**config.mk**
```make
export PLATFORM = ihp-sg13g2
export DESIGN_NAME = tlk2711_tx_framer
export DESIGN_NICKNAME = d
export VERILOG_FILES = /design/src/rtl/tlk2711_pkg.sv /design/src/rtl/tlk2711_tx_tail_calc.sv /design/src/rtl/tlk2711_tx_framer.sv
export SDC_FILE = /design/constraint.sdc
export NUM_CORES = 1
export LEC_CHECK = 0
export BUFFER_PORTS_ARGS = -buffer_cell sg13g2_buf_2
export CAP_MARGIN = 20
export CELL_PAD_IN_SITES_DETAIL_PLACEMENT = 1
export CELL_PAD_IN_SITES_GLOBAL_PLACEMENT = 2
export CORE_MARGIN = 20
export CORE_UTILIZATION = 36
export DETAILED_ROUTE_END_ITERATION = 10
export PLACE_DENSITY_LB_ADDON = 0.1
export REMOVE_ABC_BUFFERS = 1
export SLEW_MARGIN = 20
export SYNTH_ARGS = -nofsm -noshare
export SYNTH_HDL_FRONTEND = slang
export SYNTH_SLANG_ARGS = --single-unit
export TNS_END_PERCENT = 20
```
**constraint.sdc**
```tcl
create_clock -name clk -period 5 [get_ports clk]
set_clock_uncertainty 0.1 [all_clocks]
set_input_delay 1.25 -clock clk [delete_from_list [all_inputs] [get_ports clk]]
set_output_delay 1.25 -clock clk [all_outputs]
set_load 0.1 [all_outputs]
```
**src/rtl/tlk2711_pkg.sv**
```systemverilog
// Shared codes, header words, mode encodings and state enum for the TLK2711 TX path.
package tlk2711_pkg;

    localparam logic [15:0] K_SYNC   = 16'hC5BC;
    localparam logic [15:0] K_SOF    = 16'h5CFB;
    localparam logic [15:0] K_EOF    = 16'hFDFE;
    localparam logic [15:0] HEAD0    = 16'hE116;
    localparam logic [15:0] HEAD1    = 16'hEB90;
    localparam logic [15:0] TX_IND   = 16'h0081;
    localparam logic [15:0] FILE_END = 16'h0181;

    localparam logic [3:0] MODE_NORM     = 4'd0;
    localparam logic [3:0] MODE_LOOPBACK = 4'd1;
    localparam logic [3:0] MODE_KCODE    = 4'd2;

    typedef enum logic [3:0] {
        S_IDLE, S_SYNC, S_SOF, S_HEAD0, S_HEAD1, S_SIGN, S_NUM,
        S_LEN, S_DATA, S_TAIL, S_EOF, S_GAP, S_LOOP, S_KCODE
    } state_t;

endpackage

```
**src/rtl/tlk2711_tx_tail_calc.sv**
```systemverilog
// Frame tail field: fixed byte count, or running 16-bit sum of the words fed in.
module tlk2711_tx_tail_calc #(
    parameter int SLOT_WORDS = 435
) (
    input  logic        clk,
    input  logic        rst,
    input  logic        clear,
    input  logic        acc_en,
    input  logic        tail_mode,
    input  logic [15:0] word,
    output logic [15:0] tail
);
    // SIGN + NUM + LEN + slot, counted in bytes
    localparam logic [15:0] BYTE_COUNT = 16'((2 * (3 + SLOT_WORDS)) % 65536);

    logic [15:0] sum_reg;

    always_ff @(posedge clk or posedge rst) begin
        if (rst)
            sum_reg <= '0;
        else if (clear)
            sum_reg <= '0;
        else if (acc_en)
            sum_reg <= sum_reg + word;
    end

    assign tail = tail_mode ? sum_reg : BYTE_COUNT;

endmodule

```
**src/rtl/tlk2711_tx_framer.sv**
```systemverilog
// TLK2711 transmit framer: sync preamble, framed slots with padding and tail, gaps,
// plus loopback counter and K-code idle modes. All pin outputs are registered.
module tlk2711_tx_framer
    import tlk2711_pkg::*;
#(
    parameter int SYNC_CYCLES = 100000,
    parameter int GAP_CYCLES  = 257,
    parameter int SLOT_WORDS  = 435,
    parameter int FCNT_W      = 16
) (
    input  logic              clk,
    input  logic              rst,
    input  logic              i_soft_reset,
    input  logic [3:0]        i_tx_mode,
    input  logic              i_tx_start,
    input  logic              i_tx_stop,
    input  logic [15:0]       i_body_len,
    input  logic [15:0]       i_tail_len,
    input  logic [FCNT_W-1:0] i_body_num,
    input  logic              i_tail_mode,
    input  logic              i_data_avail,
    input  logic              i_data_valid,
    input  logic [15:0]       i_data,
    output logic              o_data_ready,
    output logic              o_busy,
    output logic              o_frame_done,
    output logic              o_tx_interrupt,
    output logic              o_underflow,
    output logic              o_2711_tkmsb,
    output logic              o_2711_tklsb,
    output logic              o_2711_enable,
    output logic              o_2711_loopen,
    output logic              o_2711_lckrefn,
    output logic [15:0]       o_2711_txd
);
    localparam logic [31:0] SYNC_LAST = 32'(SYNC_CYCLES - 1);
    localparam logic [31:0] GAP_LAST  = 32'(GAP_CYCLES - 1);
    localparam logic [31:0] SLOT_LAST = 32'(SLOT_WORDS - 1);

    state_t            state_reg, state_next;
    logic [31:0]       cnt_reg, cnt_next;
    logic [FCNT_W-1:0] fidx_reg;
    logic [15:0]       len_reg;
    logic              last_reg, stop_reg, uflow_reg;
    logic [15:0]       txd_reg;
    logic [1:0]        tk_reg;
    logic              enable_reg, loopen_reg, frame_done_reg, irq_reg;

    logic [16:0] nwords;
    logic        payload, in_frame, acc_en, tail_clear;
    logic [15:0] word, tail_word;
    logic [1:0]  tk;
    logic        uflow_set, irq_set;

    assign nwords   = ({1'b0, len_reg} + 17'd1) >> 1;
    assign payload  = (state_reg == S_DATA) && (cnt_reg < 32'(nwords));
    assign in_frame = !(state_reg inside {S_IDLE, S_LOOP, S_KCODE});

    always_comb begin
        state_next = state_reg;
        cnt_next   = cnt_reg + 32'd1;
        word       = 16'h0000;
        tk         = 2'b00;
        uflow_set  = 1'b0;
        irq_set    = 1'b0;
        case (state_reg)
            S_IDLE: begin
                cnt_next = '0;
                if (i_tx_start) begin
                    if (i_tx_mode == MODE_LOOPBACK)
                        state_next = S_LOOP;
                    else if (i_tx_mode == MODE_KCODE)
                        state_next = S_KCODE;
                    else
                        state_next = S_SYNC;
                end
            end
            S_SYNC: begin
                word = K_SYNC;
                tk   = 2'b01;
                if (cnt_reg >= SYNC_LAST) begin
                    cnt_next = cnt_reg;
                    if (i_data_avail)
                        state_next = S_SOF;
                end
            end
            S_SOF: begin
                word       = K_SOF;
                tk         = 2'b11;
                state_next = S_HEAD0;
            end
            S_HEAD0: begin
                word       = HEAD0;
                state_next = S_HEAD1;
            end
            S_HEAD1: begin
                word       = HEAD1;
                state_next = S_SIGN;
            end
            S_SIGN: begin
                word       = last_reg ? FILE_END : TX_IND;
                state_next = S_NUM;
            end
            S_NUM: begin
                word       = 16'(fidx_reg);
                state_next = S_LEN;
            end
            S_LEN: begin
                word       = len_reg;
                state_next = S_DATA;
            end
            S_DATA: begin
                // Slot tail past the payload is zero padding, never pulled from upstream
                if (payload) begin
                    if (i_data_valid) begin
                        word = i_data;
                        if (len_reg[0] && (cnt_reg == 32'(nwords) - 32'd1))
                            word[15:8] = 8'h00;
                    end else begin
                        uflow_set = 1'b1;
                    end
                end
                if (cnt_reg == SLOT_LAST)
                    state_next = S_TAIL;
            end
            S_TAIL: begin
                word       = tail_word;
                state_next = S_EOF;
            end
            S_EOF: begin
                word       = K_EOF;
                tk         = 2'b11;
                state_next = S_GAP;
            end
            S_GAP: begin
                word = K_SYNC;
                tk   = 2'b01;
                if (cnt_reg >= GAP_LAST) begin
                    cnt_next = cnt_reg;
                    if (last_reg || stop_reg) begin
                        state_next = S_IDLE;
                        irq_set    = last_reg;
                    end else if (i_data_avail) begin
                        state_next = S_SOF;
                    end
                end
            end
            S_LOOP: begin
                word = cnt_reg[15:0];
                tk   = 2'b11;
            end
            S_KCODE: begin
                word = K_SYNC;
                tk   = 2'b01;
            end
            default: state_next = S_IDLE;
        endcase
        if (state_next != state_reg)
            cnt_next = '0;
    end

    always_ff @(posedge clk or posedge rst) begin
        if (rst) begin
            state_reg      <= S_IDLE;
            cnt_reg        <= '0;
            fidx_reg       <= '0;
            len_reg        <= '0;
            last_reg       <= 1'b0;
            stop_reg       <= 1'b0;
            uflow_reg      <= 1'b0;
            txd_reg        <= '0;
            tk_reg         <= '0;
            enable_reg     <= 1'b0;
            loopen_reg     <= 1'b0;
            frame_done_reg <= 1'b0;
            irq_reg        <= 1'b0;
        end else begin
            enable_reg <= 1'b1;
            if (i_soft_reset) begin
                state_reg      <= S_IDLE;
                cnt_reg        <= '0;
                fidx_reg       <= '0;
                last_reg       <= 1'b0;
                stop_reg       <= 1'b0;
                uflow_reg      <= 1'b0;
                txd_reg        <= '0;
                tk_reg         <= '0;
                loopen_reg     <= 1'b0;
                frame_done_reg <= 1'b0;
                irq_reg        <= 1'b0;
            end else begin
                state_reg      <= state_next;
                cnt_reg        <= cnt_next;
                txd_reg        <= word;
                tk_reg         <= tk;
                loopen_reg     <= (state_reg == S_LOOP);
                frame_done_reg <= (state_reg == S_EOF);
                irq_reg        <= irq_set;
                if (state_reg == S_IDLE && i_tx_start) begin
                    fidx_reg  <= '0;
                    uflow_reg <= 1'b0;
                    stop_reg  <= 1'b0;
                    last_reg  <= 1'b0;
                end else begin
                    if (uflow_set)
                        uflow_reg <= 1'b1;
                    if (i_tx_stop && in_frame)
                        stop_reg <= 1'b1;
                end
                if (state_reg == S_SOF) begin
                    len_reg  <= (fidx_reg == i_body_num) ? i_tail_len : i_body_len;
                    last_reg <= (fidx_reg == i_body_num);
                end
                if (state_reg == S_EOF)
                    fidx_reg <= fidx_reg + 1'b1;
            end
        end
    end

    assign acc_en     = !i_soft_reset && (state_reg inside {S_SIGN, S_NUM, S_LEN, S_DATA});
    assign tail_clear = i_soft_reset || (state_reg == S_SOF);

    tlk2711_tx_tail_calc #(
        .SLOT_WORDS(SLOT_WORDS)
    ) u_tail (
        .clk       (clk),
        .rst       (rst),
        .clear     (tail_clear),
        .acc_en    (acc_en),
        .tail_mode (i_tail_mode),
        .word      (word),
        .tail      (tail_word)
    );

    assign o_data_ready   = payload;
    assign o_busy         = (state_reg != S_IDLE);
    assign o_frame_done   = frame_done_reg;
    assign o_tx_interrupt = irq_reg;
    assign o_underflow    = uflow_reg;
    assign o_2711_tkmsb   = tk_reg[1];
    assign o_2711_tklsb   = tk_reg[0];
    assign o_2711_enable  = enable_reg;
    assign o_2711_lckrefn = enable_reg;
    assign o_2711_loopen  = loopen_reg;
    assign o_2711_txd     = txd_reg;

endmodule

```
**ihp-sg13g2_excerpts/config.mk**
```make
# From ihp-sg13g2/config.mk (excerpt)
# The design's config.mk overrides what is set with ?=.
export DONT_USE_CELLS += \
sg13g2_lgcp_1 \
sg13g2_sighold \
sg13g2_slgcp_1 \
sg13g2_dfrbp_2
export MIN_ROUTING_LAYER    ?= Metal2
export MAX_ROUTING_LAYER    ?= Metal5
```
**ihp-sg13g2_excerpts/tech.lef**
```lef
# From ihp-sg13g2/lef/sg13g2_tech.lef (excerpt)
LAYER Metal1
  TYPE ROUTING ;
  DIRECTION HORIZONTAL ;
  PITCH 0.42 ;
  WIDTH 0.16 ;
END Metal1
LAYER Metal2
  TYPE ROUTING ;
  DIRECTION VERTICAL ;
  PITCH 0.48 ;
  WIDTH 0.20 ;
END Metal2
LAYER Metal3
  TYPE ROUTING ;
  DIRECTION HORIZONTAL ;
  PITCH 0.42 ;
  WIDTH 0.20 ;
END Metal3
LAYER Metal4
  TYPE ROUTING ;
  DIRECTION VERTICAL ;
  PITCH 0.48 ;
  WIDTH 0.20 ;
END Metal4
LAYER Metal5
  TYPE ROUTING ;
  DIRECTION HORIZONTAL ;
  PITCH 0.42 ;
  WIDTH 0.20 ;
END Metal5
# From ihp-sg13g2/lef/sg13g2_stdcell.lef (excerpt)
SITE CoreSite
  CLASS CORE ;
  SIZE 0.48 BY 3.78 ;
END CoreSite
```
**ihp-sg13g2_excerpts/setRC.tcl**
```tcl
# From ihp-sg13g2/setRC.tcl (excerpt)
# kohm/um and pF/um, for estimates until the routed wires are extracted.
set_layer_rc -layer Metal2 -resistance 2.53519E-03 -capacitance 1.69121E-04
set_layer_rc -layer Metal3 -resistance 1.54329E-03 -capacitance 1.82832E-04
set_layer_rc -layer Metal4 -resistance 6.31424E-04 -capacitance 1.66454E-04
set_layer_rc -layer Metal5 -resistance 6.84051E-04 -capacitance 8.57431E-05
set_wire_rc -signal -resistance 2.07259E-03 -capacitance 1.73072E-04
set_wire_rc -clock -resistance 2.48603E-03 -capacitance 1.44812E-04
```
**ihp-sg13g2_excerpts/cells.lib**
```liberty
/* Excerpt of the cell library that the flow read, with its values unchanged. It holds, for a
   selection of cell families, the type with the most total area after synthesis (run 1). It also
   covers part of the worst setup path after layout (run 1). Some of that path's arcs have their
   delay table, with only the index points near the path's slews and loads. Where several tables fit
   an arc's edges, the slowest sets its delay; tables that set no delay on this path are left out.
   Further tables are examples, with their first few index points only. Everything else is left out.
   */
/* ihp-sg13g2/lib/sg13g2_stdcell_typ_1p20V_25C.lib */
library (sg13g2_stdcell_typ_1p20V_25C) {
  delay_model : table_lookup;
  capacitive_load_unit (1,pf);
  leakage_power_unit : "1pW";
  time_unit : "1ns";
  voltage_unit : "1V";
  input_threshold_pct_fall : 50;
  input_threshold_pct_rise : 50;
  nom_temperature : 25;
  nom_voltage : 1.2;
  output_threshold_pct_fall : 50;
  output_threshold_pct_rise : 50;
  slew_lower_threshold_pct_fall : 20;
  slew_lower_threshold_pct_rise : 20;
  slew_upper_threshold_pct_fall : 80;
  slew_upper_threshold_pct_rise : 80;
  operating_conditions (sg13g2_stdcell_typ_1p20V_25C) {
    process : 1;
    temperature : 25;
    voltage : 1.2;
  }
  lu_table_template (TIMING_DELAY_7x7ds1) {
    variable_1 : input_net_transition;
    variable_2 : total_output_net_capacitance;
  }
  power_lut_template (passive_POWER_7x1ds1) {
    variable_1 : input_transition_time;
  }
  cell (sg13g2_a221oi_1) {
    area : 14.5152;
    pin (Y) {
      direction : "output";
      function : "!((A1*A2)+(B1*B2)+C1)";
      timing () {
        related_pin : "B1";
        timing_sense : negative_unate;
        timing_type : combinational;
        when : "(A1 * !A2 * B2 * !C1)";
        cell_fall (TIMING_DELAY_7x7ds1) {
          index_1 ("0.174, 0.3294, 0.6408");
          index_2 ("0.001, 0.0234");
          values ( \
            "0.0973099, 0.22022", \
            "0.125271, 0.279726", \
            "0.164035, 0.369101" \
          );
        }
      }
    }
    pin (A1) {
      direction : "input";
      capacitance : 0.00296655;
    }
    pin (A2) {
      direction : "input";
      capacitance : 0.00300247;
    }
    pin (B1) {
      direction : "input";
      capacitance : 0.00292453;
    }
    pin (B2) {
      direction : "input";
      capacitance : 0.00302059;
    }
    pin (C1) {
      direction : "input";
      capacitance : 0.0028559;
    }
  }
  cell (sg13g2_and3_1) {
    area : 12.7008;
    pin (X) {
      direction : "output";
      function : "(A*B*C)";
      timing () {
        related_pin : "A";
        timing_sense : positive_unate;
        timing_type : combinational;
        cell_rise (TIMING_DELAY_7x7ds1) {
          index_1 ("0.0186, 0.0966, 0.174");
          index_2 ("0.001, 0.0234");
          values ( \
            "0.0899004, 0.165508", \
            "0.1217, 0.197818", \
            "0.144849, 0.222502" \
          );
        }
      }
    }
    pin (A) {
      direction : "input";
      capacitance : 0.00253572;
    }
    pin (B) {
      direction : "input";
      capacitance : 0.00251441;
    }
    pin (C) {
      direction : "input";
      capacitance : 0.00252248;
    }
  }
  cell (sg13g2_dfrbpq_1) {
    area : 48.9888;
    cell_leakage_power : 510.516;
    pin (Q) {
      direction : "output";
      function : "IQ";
    }
    pin (CLK) {
      direction : "input";
      capacitance : 0.00276968;
      internal_power () {
        rise_power (passive_POWER_7x1ds1) {
          index_1 ("0.0186, 0.0966");
          values ( \
            "0.0110468, 0.0106605" \
          );
        }
      }
    }
    pin (D) {
      direction : "input";
      capacitance : 0.00141962;
    }
    pin (RESET_B) {
      direction : "input";
      capacitance : 0.00508666;
    }
    ff (IQ,IQN) {
      clear : "RESET_B'";
      clocked_on : "CLK";
      next_state : "D";
    }
  }
  cell (sg13g2_nand4_1) {
    area : 10.8864;
    pin (Y) {
      direction : "output";
      function : "!(A*B*C*D)";
      timing () {
        related_pin : "D";
        timing_sense : negative_unate;
        timing_type : combinational;
        cell_fall (TIMING_DELAY_7x7ds1) {
          index_1 ("0.0966, 0.174");
          index_2 ("0.0234, 0.039, 0.0648, 0.108");
          values ( \
            "0.289985, 0.412895, 0.615797, 0.954387", \
            "0.313436, 0.436884, 0.639755, 0.978807" \
          );
        }
      }
    }
    pin (A) {
      direction : "input";
      capacitance : 0.00287103;
    }
    pin (B) {
      direction : "input";
      capacitance : 0.00301034;
    }
    pin (C) {
      direction : "input";
      capacitance : 0.00302907;
    }
    pin (D) {
      direction : "input";
      capacitance : 0.00299934;
    }
  }
  cell (sg13g2_nor2_1) {
    area : 7.2576;
    cell_leakage_power : 82.9235;
    pin (Y) {
      direction : "output";
      function : "!(A+B)";
    }
    pin (A) {
      direction : "input";
      capacitance : 0.00304068;
    }
    pin (B) {
      direction : "input";
      capacitance : 0.00291906;
    }
  }
  cell (sg13g2_nor3_2) {
    area : 16.3296;
    pin (Y) {
      direction : "output";
      function : "!(A+B+C)";
      timing () {
        related_pin : "C";
        timing_sense : negative_unate;
        timing_type : combinational;
        cell_rise (TIMING_DELAY_7x7ds1) {
          index_1 ("0.0186, 0.0966");
          index_2 ("0.001, 0.0468, 0.078");
          values ( \
            "0.0462979, 0.253526, 0.390759", \
            "0.0695274, 0.282839, 0.420789" \
          );
        }
      }
    }
    pin (A) {
      direction : "input";
      capacitance : 0.00575969;
    }
    pin (B) {
      direction : "input";
      capacitance : 0.0057518;
    }
    pin (C) {
      direction : "input";
      capacitance : 0.00557185;
    }
  }
  cell (sg13g2_o21ai_1) {
    area : 9.072;
    cell_leakage_power : 126.64;
    pin (Y) {
      direction : "output";
      function : "!((A1+A2)*B1)";
    }
    pin (A1) {
      direction : "input";
      capacitance : 0.00337155;
    }
    pin (A2) {
      direction : "input";
      capacitance : 0.0033406;
    }
    pin (B1) {
      direction : "input";
      capacitance : 0.00320963;
    }
  }
  cell (sg13g2_xnor2_1) {
    area : 14.5152;
    cell_leakage_power : 194.767;
    pin (Y) {
      direction : "output";
      function : "!(A^B)";
    }
    pin (A) {
      direction : "input";
      capacitance : 0.00562179;
    }
    pin (B) {
      direction : "input";
      capacitance : 0.00508831;
    }
  }
}
```
After elaboration in Yosys (flattened, before gate mapping). Cells that the tools add are included.

Add/sub/neg operators: 5. Reductions and logical operators: 23. Mux-type cells: 48. Bitwise logic cells: 1. Magnitude comparators: 3. Equality and inequality tests: 21.

Operator list (count): 16-bit case mux with 11 select lines (1); 16-bit two-way mux (10); 32-bit two-way mux (4); 32-bit case mux with 3 select lines (1); 4-bit case mux with 13 select lines (1); 4-bit two-way mux (9); 32-bit by 1-bit adder with 32-bit output (second input constant) (1); 32-bit == test (1); 32-bit by 9-bit == test with 1-bit output (second input constant) (1); 32-bit by 17-bit greater-or-equal comparator with 1-bit output (second input constant) (1); 32-bit by 9-bit greater-or-equal comparator with 1-bit output (second input constant) (1); 32-bit by 16-bit less-than comparator with 1-bit output (1); 4-bit == test (second input constant) (6); 1-bit two-way mux (18); 16-bit by 1-bit adder with 17-bit output (second input constant) (1); 16-bit by 1-bit subtractor with 17-bit output (second input constant) (1); 16-bit by 1-bit adder with 16-bit output (second input constant) (1); 16-bit adder (1); 16-bit == test (1); 4-bit by 3-bit == test with 1-bit output (second input constant) (4); 3-bit nonzero test (5); 4-bit by 2-bit == test with 1-bit output (second input constant) (3); 9-bit two-way mux (1); 4-bit by 1-bit == test with 1-bit output (second input constant) (2); other kinds (15) (25).

Word-level logic and storage cells: 115. Flip-flop bits (word level): 109. Bits of input ports: 76. Output and inout bits: 26.

Logic depth before layout (Yosys ltp). Gate-level depths: netlist (run 1).

Depth in word-level cells: 11. Depth in mapped cells: 25. Depth with buffers taken out: 19.

Modules after synthesis. A second synthesis (run 1) with hierarchy kept.

Cell total of the unflattened synthesis: 1114. Area total of the unflattened synthesis: 15224.0 µm².

By module, submodules not included: tlk2711_tx_framer (cells each 918, seq. area each 4556.0 µm², area an instance 12654.9 µm², times used 1); tlk2711_tx_tail_calc (cells each 196, seq. area each 783.8 µm², area an instance 2569.1 µm², times used 1).

Worst setup path after synthesis (run 1). OpenSTA, ideal clock, no wires.

Path kind: input port to flip-flop. Start: in i_tail_mode. End: reg u_tail.sum_reg[14]. Library setup time: 0.118 ns. Path buffers: 4. Slack: 1.342 ns. Arrival: 3.441 ns. Data required time: 4.782 ns. Cell stages on the path: 20. Path through: buf_1 and2_1 buf_1 a22oi_1 and2_1 o21ai_1 a21o_1 a21o_1 buf_1 a221oi_1 nor4_2 a221oi_1 nand3_1 nand3_1 buf_2 a21oi_2 or3_2 a221oi_1 o21ai_1 mux2_1.

Cells in the longest elaborated chain, start to end: 5.

Ends and longest elaborated chain: start: declaration (RTL line tlk2711_tx_framer.sv:20) `input logic i_tail_mode,`; 16-bit two-way mux (RTL line tlk2711_tx_tail_calc.sv:27) `assign tail = tail_mode ? sum_reg : BYTE_COUNT;`; 16-bit case mux with 11 select lines (RTL line tlk2711_tx_framer.sv:66) `case (state_reg)`; 16-bit adder (RTL line tlk2711_tx_tail_calc.sv:24) `sum_reg <= sum_reg + word;`; 16-bit two-way mux (RTL line tlk2711_tx_tail_calc.sv:23) `else if (acc_en)`; 16-bit two-way mux (RTL line tlk2711_tx_tail_calc.sv:21) `else if (clear)`; end signal: assignment (RTL line tlk2711_tx_tail_calc.sv:24); end: declaration (RTL line tlk2711_tx_tail_calc.sv:16) `logic [15:0] sum_reg;`.

Every way passes these cells. The select of a mux whose other input is x is not followed. A chain may end at the register's enable or synchronous reset.

Worst setup path after layout (run 1).
Start: reg len_reg[5]. End: reg u_tail.sum_reg[15].

Cells in the longest elaborated chain, start to end: 11. Elaborated cells on any way between the ends: 13. Classes of those cells: add/sub (3); order compare (1); eq/ne (1); mux (6); reduce/logical (2).

Ends and longest elaborated chain: start: declaration (RTL line tlk2711_tx_framer.sv:43) `logic [15:0] len_reg;`; start signal: assignment (RTL line tlk2711_tx_framer.sv:211) `len_reg <= (fidx_reg == i_body_num) ? i_tail_len : i_body_len;`; 16-bit by 1-bit adder with 17-bit output (RTL line tlk2711_tx_framer.sv:55) `assign nwords = ({1'b0, len_reg} + 17'd1) >> 1;`; 16-bit by 1-bit subtractor with 17-bit output (RTL line tlk2711_tx_framer.sv:117) `if (len_reg[0] && (cnt_reg == 32'(nwords) - 32'd1))`; 32-bit == test (RTL line tlk2711_tx_framer.sv:117); 1-bit logical AND (RTL line tlk2711_tx_framer.sv:117); 8-bit two-way mux (RTL line tlk2711_tx_framer.sv:117); 16-bit two-way mux (RTL line tlk2711_tx_framer.sv:115) `if (i_data_valid) begin`; 16-bit two-way mux (RTL line tlk2711_tx_framer.sv:114) `if (payload) begin`; 16-bit case mux with 11 select lines (*) (RTL line tlk2711_tx_framer.sv:66); 16-bit adder (*) (RTL line tlk2711_tx_tail_calc.sv:24); 16-bit two-way mux (*) (RTL line tlk2711_tx_tail_calc.sv:23); 16-bit two-way mux (*) (RTL line tlk2711_tx_tail_calc.sv:21).

Every way passes the cells marked *; elsewhere a longest branch is shown, timed or not. The select of a mux whose other input is x is not followed.

Use of the excerpt's cells after synthesis (run 1).
Cells by type: dfrbpq_1 (count 109, total area 5339.8 µm²); nor2_1 (count 135, total area 979.8 µm²); o21ai_1 (count 87, total area 789.3 µm²); xnor2_1 (count 51, total area 740.3 µm²); a221oi_1 (count 21, total area 304.8 µm²); nand4_1 (count 26, total area 283.0 µm²); and3_1 (count 17, total area 215.9 µm²); nor3_2 (count 2, total area 32.7 µm²); other types (28) (count 671, total area 6685.1 µm²); total (count 1119, total area 15370.7 µm²).

Worst setup path after layout (run 1), arc by arc. Loads are pin plus wire capacitance. Wire resistance can move a delay away from a plain table lookup.

Path kind: flip-flop to flip-flop. Clock arrival at the launching flip-flop: 0.2960 ns.

Arcs: dfrbpq_1 (arc CLK->Q, edge in and out rise->rise, input wire delay 0.0000 ns, input transition 0.0328 ns, load capacitance 0.0372 pF, cell delay 0.2667 ns, output arrival 0.5628 ns); nand4_1 (arc D->Y, edge in and out rise->fall, input wire delay 0.0001 ns, input transition 0.1561 ns, load capacitance 0.0457 pF, cell delay 0.4831 ns, output arrival 1.0459 ns); nor4_2 (arc A->Y, edge in and out fall->rise, input wire delay 0.0014 ns, input transition 0.5164 ns, load capacitance 0.0355 pF, cell delay 0.4237 ns, output arrival 1.4710 ns); nor3_1 (arc C->Y, edge in and out rise->fall, input wire delay 0.0008 ns, input transition 0.3751 ns, load capacitance 0.0036 pF, cell delay 0.0937 ns, output arrival 1.5656 ns); or3_2 (arc B->X, edge in and out fall->fall, input wire delay 0.0000 ns, input transition 0.0761 ns, load capacitance 0.0147 pF, cell delay 0.2106 ns, output arrival 1.7761 ns); nor3_2 (arc C->Y, edge in and out fall->rise, input wire delay 0.0002 ns, input transition 0.0572 ns, load capacitance 0.0152 pF, cell delay 0.1228 ns, output arrival 1.8991 ns); and3_1 (arc C->X, edge in and out rise->rise, input wire delay 0.0001 ns, input transition 0.1435 ns, load capacitance 0.0043 pF, cell delay 0.1560 ns, output arrival 2.0552 ns); a221oi_1 (arc A2->Y, edge in and out rise->fall, input wire delay 0.0000 ns, input transition 0.0437 ns, load capacitance 0.0218 pF, cell delay 0.1600 ns, output arrival 2.2152 ns); o21ai_1 (arc A1->Y, edge in and out fall->rise, input wire delay 0.0005 ns, input transition 0.1772 ns, load capacitance 0.0315 pF, cell delay 0.3404 ns, output arrival 2.5562 ns); a221oi_1 (arc B1->Y, edge in and out rise->fall, input wire delay 0.0004 ns, input transition 0.3354 ns, load capacitance 0.0068 pF, cell delay 0.1665 ns, output arrival 2.7231 ns); nor4_2 (arc B->Y, edge in and out fall->rise, input wire delay 0.0001 ns, input transition 0.1325 ns, load capacitance 0.0245 pF, cell delay 0.2819 ns, output arrival 3.0050 ns); a221oi_1 (arc A1->Y, edge in and out rise->fall, input wire delay 0.0003 ns, input transition 0.2569 ns, load capacitance 0.0115 pF, cell delay 0.1938 ns, output arrival 3.1991 ns); nand3_1 (arc A->Y, edge in and out fall->rise, input wire delay 0.0000 ns, input transition 0.1476 ns, load capacitance 0.0051 pF, cell delay 0.0751 ns, output arrival 3.2743 ns); nand3_1 (arc B->Y, edge in and out rise->fall, input wire delay 0.0001 ns, input transition 0.0595 ns, load capacitance 0.0264 pF, cell delay 0.2244 ns, output arrival 3.4987 ns); nor2_2 (arc B->Y, edge in and out fall->rise, input wire delay 0.0006 ns, input transition 0.2332 ns, load capacitance 0.0241 pF, cell delay 0.1806 ns, output arrival 3.6798 ns); or3_2 (arc A->X, edge in and out rise->rise, input wire delay 0.0002 ns, input transition 0.1477 ns, load capacitance 0.0197 pF, cell delay 0.1697 ns, output arrival 3.8497 ns); and3_1 (arc A->X, edge in and out rise->rise, input wire delay 0.0002 ns, input transition 0.0557 ns, load capacitance 0.0084 pF, cell delay 0.1302 ns, output arrival 3.9801 ns); nor4_1 (arc A->Y, edge in and out rise->fall, input wire delay 0.0001 ns, input transition 0.0539 ns, load capacitance 0.0059 pF, cell delay 0.0582 ns, output arrival 4.0384 ns); or4_1 (arc A->X, edge in and out fall->fall, input wire delay 0.0001 ns, input transition 0.0666 ns, load capacitance 0.0042 pF, cell delay 0.2150 ns, output arrival 4.2535 ns).

Arrival: 4.2536 ns. Data required time: 5.0918 ns. Slack: 0.8383 ns.

==> impl_metrics.tcl, run 1 <==
set metrics [dict create \
    hold_buffers 0 \
    cts_made_buffers 17 \
    postPlaceCellArea_um2 15850 \
    n_antenna_cell 0 \
    internal-power_mw 2.079 \
    synthesis.area_um2 15370 \
    fin_crit_sh 0.8323 \
    drt-total-wl_um 39910 \
    gp_congestion 0.5166 \
    worstSetupStartpointType "flip-flop" \
    min_to "stop_reg$_DFFE_PP0P_" \
    aggregate_global_routing_overflow 0 \
    preCtsSetupSlack_ps 805.6 \
    combinationalPowerShare 0.271 \
    synth_cell_types 36 \
    number_of_well_taps 0 \
    netsw_uw 874.6 \
    peakVddDrop_mv 2.475 \
    hold_viol_final 0 \
    fin_area_um2 16610 \
    dpl.cell_count 1185 \
    worst_hold_path.num_cells 2 \
    pin_count_of_the_biggest_net_entering_global_routing 17 \
    global_route.usage.total 0.08748 \
    antenna_violating_nets_post_route 0 \
    cts_repair_resize_count 0 \
    post-cts-setup-buffers 0 \
    initial_utilization 0.3717 \
    seq_power_share 0.474 \
    drt_pre_antenna_iters 4 \
    die_x_um 246.6 \
    r2r_start "len_reg[5]$_DFFE_PP0P_" \
    worstSetupPathType "flip-flop to flip-flop" \
    setup.worst_path.end_class "flip-flop" \
    detail_route.iter0.violations 391 \
    clock_tree.htree_level_count 4 \
    routed_via_density 6.465 \
    worst_slew_margin_rel 0.7185 \
    largest_reg_flops 32 \
    antenna_found_initial 0 \
    layout_min_cycle_time_ps 4162 \
    final_layout_size_suffix_gt1_frac 0.1137 \
    flow.area_growth_from_synthesis_pct 8.086 \
    worstReg2RegEnd "u_tail.sum_reg[15]$_DFFE_PP0P_" \
    final_common_cell "sg13g2_nor2_1" \
    die-area_um2 60830 \
    grt_pass1_vias 8532 \
    totalPowerFinal_mw 2.955 \
    most-common-layout-cells "135 x sg13g2_nor2_1, 109 x sg13g2_dfrbpq_1, 101 x sg13g2_buf_2, 93 x sg13g2_nand2_1, 87 x sg13g2_o21ai_1" \
    cts_tree "done" \
    worstPathMaxFanout 7 \
    critical_path_arrival_ps 4250 \
    final.fill_count 3002 \
    ff2ff_path_depth 18 \
    cts_max_path_buffers 2 \
    class_of_the_most_critical_hold_timing_path "flip-flop to flip-flop" \
    cap_viol_max_count 0 \
    setup_slack_ps 838.3 \
    placementRows 53 \
    sw_frac_of_total 0.2960 \
    p_leak_nw 1510 \
    floorplan.core_area_um2 41350 \
    avgRoutedWirePerCell_um 33.12 \
    clock_power_share 0.255 \
    synth_seq_cells 109 \
    max_fclk_mhz 240.3 \
    synth_cells 1119 \
    power.density_nw_per_um2 177.8 \
    final_max_slew_viol_count 0 \
    min_from "stop_reg$_DFFE_PP0P_" \
    placement.io_buffers 101 \
    final_cell_count_no_fill 1205 \
    sequential_cell_area_um2 5340 \
    dpl.hpwl_um 32250 \
    clock_transition_at_the_register_clock_pins_on_the_worst_setup_and_hold_paths_after_cts_ps 30 \
    tritoncts_num_sinks 109 \
    worstMarginPinSlew_ps 705.8 \
    fp.dieH_um 246.6 \
    synth_seq_area_share 0.3474 \
    critical_path_required_ps 5090 \
    clk-insertion-delay-late_ps 310 \
    post_synth.cell_area_avg_um2 13.74 \
    regToRegSetupSlack_ps 840 \
    fanout_violations 1 \
    grt_setup_unrepaired "no" \
    totalNegativeSetupSlack_ps 0 \
    timing.final.setup_violations 0 \
    routed-via-count 7790 \
    cts.root.buffer_cell "sg13g2_buf_8" \
    violations_in_the_final_reports "max-fanout violations" \
    run_status "finished, violations left" \
    grt_first_pass_wirelength_um 60930 \
    route.detailed.drc 0 \
    yosys_warnings 1 \
    multi_input_area_um2 8807 \
    pin_count 102 \
    design.final.nets 1280 \
]
[critical path, cell delays in order (launching register included)]
cell and delay [ps]:
sg13g2_dfrbpq_1 270, sg13g2_nand4_1 480, sg13g2_nor4_2 420, sg13g2_nor3_1 90
sg13g2_or3_2 210, sg13g2_nor3_2 120, sg13g2_and3_1 160, sg13g2_a221oi_1 160
sg13g2_o21ai_1 340, sg13g2_a221oi_1 170, sg13g2_nor4_2 280, sg13g2_a221oi_1 190
sg13g2_nand3_1 80, sg13g2_nand3_1 220, sg13g2_nor2_2 180, sg13g2_or3_2 170
sg13g2_and3_1 130, sg13g2_nor4_1 60, sg13g2_or4_1 220
[metrics by stage]
| stage | utilization | hold slack (ps) |
|---|---|---|
| finish | 0.4018 | 220.7 |
| global route | 0.4018 | 251.8 |
| CTS | 0.4018 | 227.7 |
| detailed placement | 0.3833 | 216.1 |
| global placement | 0.3833 | 217.7 |
| floorplan | - | 192.5 |
[cells in the mapped netlist]
library cell / instances / area share
sg13g2_a221oi_1: 21 / 0.020
sg13g2_a22oi_1: 25 / 0.018
sg13g2_a21o_1: 20 / 0.017
sg13g2_xor2_1: 49 / 0.046
sg13g2_nor3_2: 2 / 0.0021
sg13g2_xnor2_1: 51 / 0.048
sg13g2_or2_1: 20 / 0.012
sg13g2_nor3_1: 27 / 0.016
sg13g2_buf_4: 4 / 0.0038
sg13g2_buf_1: 84 / 0.040
sg13g2_buf_8: 8 / 0.012
sg13g2_a21oi_2: 1 / 0.00094
sg13g2_and3_2: 1 / 0.00083
sg13g2_mux2_1: 33 / 0.039
sg13g2_tiehi: 1 / 0.00047
sg13g2_nand4_1: 26 / 0.018
sg13g2_and3_1: 17 / 0.014
sg13g2_a21oi_1: 54 / 0.032
sg13g2_nand2_1: 93 / 0.044
sg13g2_nand3b_1: 11 / 0.0091
sg13g2_and4_1: 5 / 0.0047
sg13g2_o21ai_1: 87 / 0.051
sg13g2_nor2_2: 5 / 0.0035
sg13g2_nor4_1: 17 / 0.012
sg13g2_or4_1: 3 / 0.0028
sg13g2_or3_1: 3 / 0.0025
sg13g2_nand3_1: 53 / 0.031
sg13g2_dfrbpq_1: 109 / 0.35
sg13g2_or3_2: 2 / 0.0019
sg13g2_and2_1: 31 / 0.018
sg13g2_inv_1: 43 / 0.015
sg13g2_nor2b_1: 26 / 0.015
sg13g2_nor4_2: 8 / 0.011
sg13g2_nand2b_1: 30 / 0.018
sg13g2_buf_2: 14 / 0.0083
sg13g2_nor2_1: 135 / 0.064
[worst max path at each step]
stage	startpoint	to	slack [ps]	cells past startpoint
6_report	len_reg[5]$_DFFE_PP0P_	u_tail.sum_reg[15]$_DFFE_PP0P_	840	18
2_1_floorplan	len_reg[4]$_DFFE_PP0P_	u_tail.sum_reg[15]$_DFFE_PP0P_	1480	18
4_1_cts	len_reg[2]$_DFFE_PP0P_	u_tail.sum_reg[15]$_DFFE_PP0P_	790	18
3_5_place_dp	len_reg[2]$_DFFE_PP0P_	u_tail.sum_reg[14]$_DFFE_PP0P_	810	18
5_1_grt	len_reg[5]$_DFFE_PP0P_	u_tail.sum_reg[15]$_DFFE_PP0P_	500	18
3_3_place_gp	len_reg[7]$_DFFE_PP0P_	u_tail.sum_reg[15]$_DFFE_PP0P_	1030	18
[logic make-up after synthesis]
kind of cell	count (synthesis)	share of synthesized area
simple gates	515	0.3014
compound gates	208	0.1382
buf+inv	153	0.07921
flops	109	0.3474
xor+xnor	100	0.09443
mux	33	0.03895
other cells	1	0.0004722
[power groups by stage]
stage / combinational (mW) / clock (mW) / sequential [mW]
after floorplan: 0.442 / 0 / 1.51
after global placement: 0.802 / 0 / 1.41
after detailed placement: 0.804 / 0 / 1.41
after CTS: 0.807 / 0.769 / 1.40
after global routing: 0.886 / 0.805 / 1.41
final: 0.802 / 0.752 / 1.40
[area by class of cell]
cell class,count,share of cell area
Tie cell,1,0.0004368
Clock inverter,3,0.0009829
Clock buffer,17,0.04510
Multi-Input combinational cell,856,0.5301
Timing Repair Buffer,176,0.08791
Inverter,43,0.01409
Sequential cell,109,0.3214
[layer usage]
| metal | vias up | wire length (um) | global-route usage |
|---|---|---|---|
| Metal5 | - | 84 | 0 |
| Metal4 | 6 | 648 | 0.001070 |
| Metal3 | 97 | 18830 | 0.1496 |
| Metal2 | 3634 | 20340 | 0.2048 |
| Metal1 | 4053 | - | - |
(Power assumes the default switching activity.)
==> inputs of run 2 (changes only) <==
Clock period 5 ns to 4.1 ns, I/O delays scaled along.
==> impl_metrics.tcl, run 2 (same netlist as run 1, synthesis figures left out) <==
set metrics [dict create \
    run_status "finished, violations left" \
    violations_in_the_final_reports "max-fanout violations" \
    pin_count 102 \
    clock_power_share 0.253 \
    placement.io_buffers 101 \
    netsw_mw 1.081 \
    clk-insertion-delay-late_ps 310 \
    placementRows 53 \
    route.detailed.drc 0 \
    design.final.nets 1309 \
    totalPowerFinal_mw 3.633 \
    finalCoreUtilization 0.4084 \
    floorplan.core_area_um2 41350 \
    ff2ff_path_depth 24 \
    initial_utilization 0.3717 \
    totalNegativeSetupSlack_ps 0 \
    worstSetupStartpointType "flip-flop" \
    power.density_nw_per_um2 215.2 \
    global_route.usage.total 0.08895 \
    fanout_violations 1 \
    most-common-layout-cells "135 x sg13g2_nor2_1, 112 x sg13g2_buf_2, 109 x sg13g2_dfrbpq_1, 93 x sg13g2_nand2_1, 90 x sg13g2_buf_1" \
    fin_crit_sh 0.9118 \
    seq_power_share 0.473 \
    worst_hold_path.num_cells 2 \
    min_from "o_underflow$_DFFE_PP0P_" \
    tritoncts_num_sinks 109 \
    antenna_found_initial 0 \
    timing.final.setup_violations 0 \
    cts_max_path_buffers 2 \
    routed_via_density 6.442 \
    gp_congestion 0.5222 \
    clock_transition_at_the_register_clock_pins_on_the_worst_setup_and_hold_paths_after_cts_ps 30 \
    critical_path_required_ps 4190 \
    cts.root.buffer_cell "sg13g2_buf_8" \
    worst_slew_margin_rel 0.7210 \
    drt-total-wl_um 40380 \
    internal-power_mw 2.551 \
    number_of_well_taps 0 \
    antenna_violating_nets_post_route 0 \
    sw_frac_of_total 0.2976 \
    cts_made_buffers 17 \
    cap_viol_max_count 0 \
    critical_path_arrival_ps 3830 \
    grt_setup_unrepaired "no" \
    clock_tree.htree_level_count 4 \
    final.fill_count 3004 \
    worstReg2RegEnd "u_tail.sum_reg[15]$_DFFE_PP0P_" \
    avgRoutedWirePerCell_um 32.72 \
    combinationalPowerShare 0.275 \
    final_max_slew_viol_count 0 \
    min_to "o_underflow$_DFFE_PP0P_" \
    grt_pass1_vias 8561 \
    detail_route.iter0.violations 398 \
    layout_min_cycle_time_ps 3738 \
    p_leak_nw 1497 \
    hold_viol_final 0 \
    n_antenna_cell 0 \
    worstSetupPathType "flip-flop to flip-flop" \
    routed-via-count 7950 \
    worstPathMaxFanout 7 \
    worstMarginPinSlew_ps 699.6 \
    setup.worst_path.end_class "flip-flop" \
    grt_first_pass_wirelength_um 61970 \
    dpl.hpwl_um 33040 \
    pin_count_of_the_biggest_net_entering_global_routing 17 \
    max_fclk_mhz 267.5 \
    die_x_um 246.6 \
    r2r_start "len_reg[5]$_DFFE_PP0P_" \
    peakVddDrop_mv 2.740 \
    flow.area_growth_from_synthesis_pct 9.856 \
    die-area_um2 60830 \
    drt_pre_antenna_iters 5 \
    multi_input_area_um2 8818 \
    fp.dieH_um 246.6 \
    aggregate_global_routing_overflow 0 \
    class_of_the_most_critical_hold_timing_path "flip-flop to flip-flop" \
    final_layout_size_suffix_gt1_frac 0.1232 \
    final_common_cell "sg13g2_nor2_1" \
    cts_tree "done" \
    largest_reg_flops 32 \
    sequential_cell_area_um2 5340 \
    regToRegSetupSlack_ps 360 \
]
-- run 2: cell count changes in the layout (fill, tap and decap cells not counted), sizes merged --
cell | before | now
buf | 193 | 222
-- run 2: cell type report --
type / count / share of cell area
Multi-Input combinational cell: 856 / 0.5222
Sequential cell: 109 / 0.3162
Inverter: 43 / 0.01386
Clock buffer: 17 / 0.04438
Timing Repair Buffer: 205 / 0.1020
Clock inverter: 3 / 0.0009670
Tie cell: 1 / 0.0004298
-- run 2: how the worst max path moves through the flow --
stage | from | endpoint | slack [ps] | depth (start not counted)
6_report | len_reg[5]$_DFFE_PP0P_ | u_tail.sum_reg[15]$_DFFE_PP0P_ | 360 | 24
3_3_place_gp | len_reg[5]$_DFFE_PP0P_ | u_tail.sum_reg[15]$_DFFE_PP0P_ | 320 | 20
4_1_cts | cnt_reg[25]$_DFFE_PP0P_ | u_tail.sum_reg[15]$_DFFE_PP0P_ | 180 | 19
5_1_grt | len_reg[1]$_DFFE_PP0P_ | u_tail.sum_reg[15]$_DFFE_PP0P_ | 5 | 20
2_1_floorplan | len_reg[4]$_DFFE_PP0P_ | u_tail.sum_reg[15]$_DFFE_PP0P_ | 580 | 18
3_5_place_dp | len_reg[5]$_DFFE_PP0P_ | u_tail.sum_reg[15]$_DFFE_PP0P_ | 200 | 20
-- run 2: metal layers --
metal	vias up	GRT usage	routed length, um
Metal5	-	0	0
Metal4	0	0.0002139	686
Metal3	106	0.1478	18940
Metal2	3718	0.2147	20750
Metal1	4126	-	-
-- run 2: critical path, cell delays in order (launching register included) --
cell and delay [ps]:
sg13g2_dfrbpq_1 280, sg13g2_nand4_1 170, sg13g2_buf_1 200, sg13g2_nor2_2 170, sg13g2_mux2_1 190, sg13g2_a221oi_1 210, sg13g2_nor4_1 130, sg13g2_and3_1 100
sg13g2_a221oi_1 130, sg13g2_buf_2 130, sg13g2_o21ai_1 70, sg13g2_buf_2 100, sg13g2_buf_1 80, sg13g2_nor2b_1 70, sg13g2_a21oi_1 120, sg13g2_nand2_1 100
sg13g2_a221oi_1 230, sg13g2_nand3_1 120, sg13g2_nand3_1 70, sg13g2_buf_4 110, sg13g2_a21oi_2 90, sg13g2_or3_2 230, sg13g2_and3_1 100, sg13g2_nor4_1 160
sg13g2_or4_1 130
-- run 2: through the flow --
| stage | hold WS, ps | setup slack, ps | std cells | area [um2] |
|---|---|---|---|---|
| after floorplan | 192.5 | 578.5 | 1009 | 14390 |
| after global placement | 212.3 | 322.9 | 1198 | 15950 |
| after detailed placement | 216.6 | 197.4 | 1198 | 15950 |
| after CTS | 225.6 | 180.1 | 1218 | 16720 |
| after global routing | 246.0 | 5.040 | 1234 | 16890 |
| final | 222.4 | 361.8 | 1234 | 16890 |
-- run 2: what timing repair did --
item	4_1_cts	5_1_grt
gates resized for setup	0	1
hold buffers	0	0
setup buffers	0	16
setup endpoints to repair	0	4
-- run 2: power by group through the flow --
stage                     Sequential [mW]  Clock [mW]  Combinational, mW
after floorplan                      1.84           0              0.539
after global routing                 1.74       0.987               1.10
after CTS                            1.72       0.944              0.990
after global placement               1.73           0              0.984
after detailed placement             1.73           0              0.987
final                                1.72       0.919              0.998
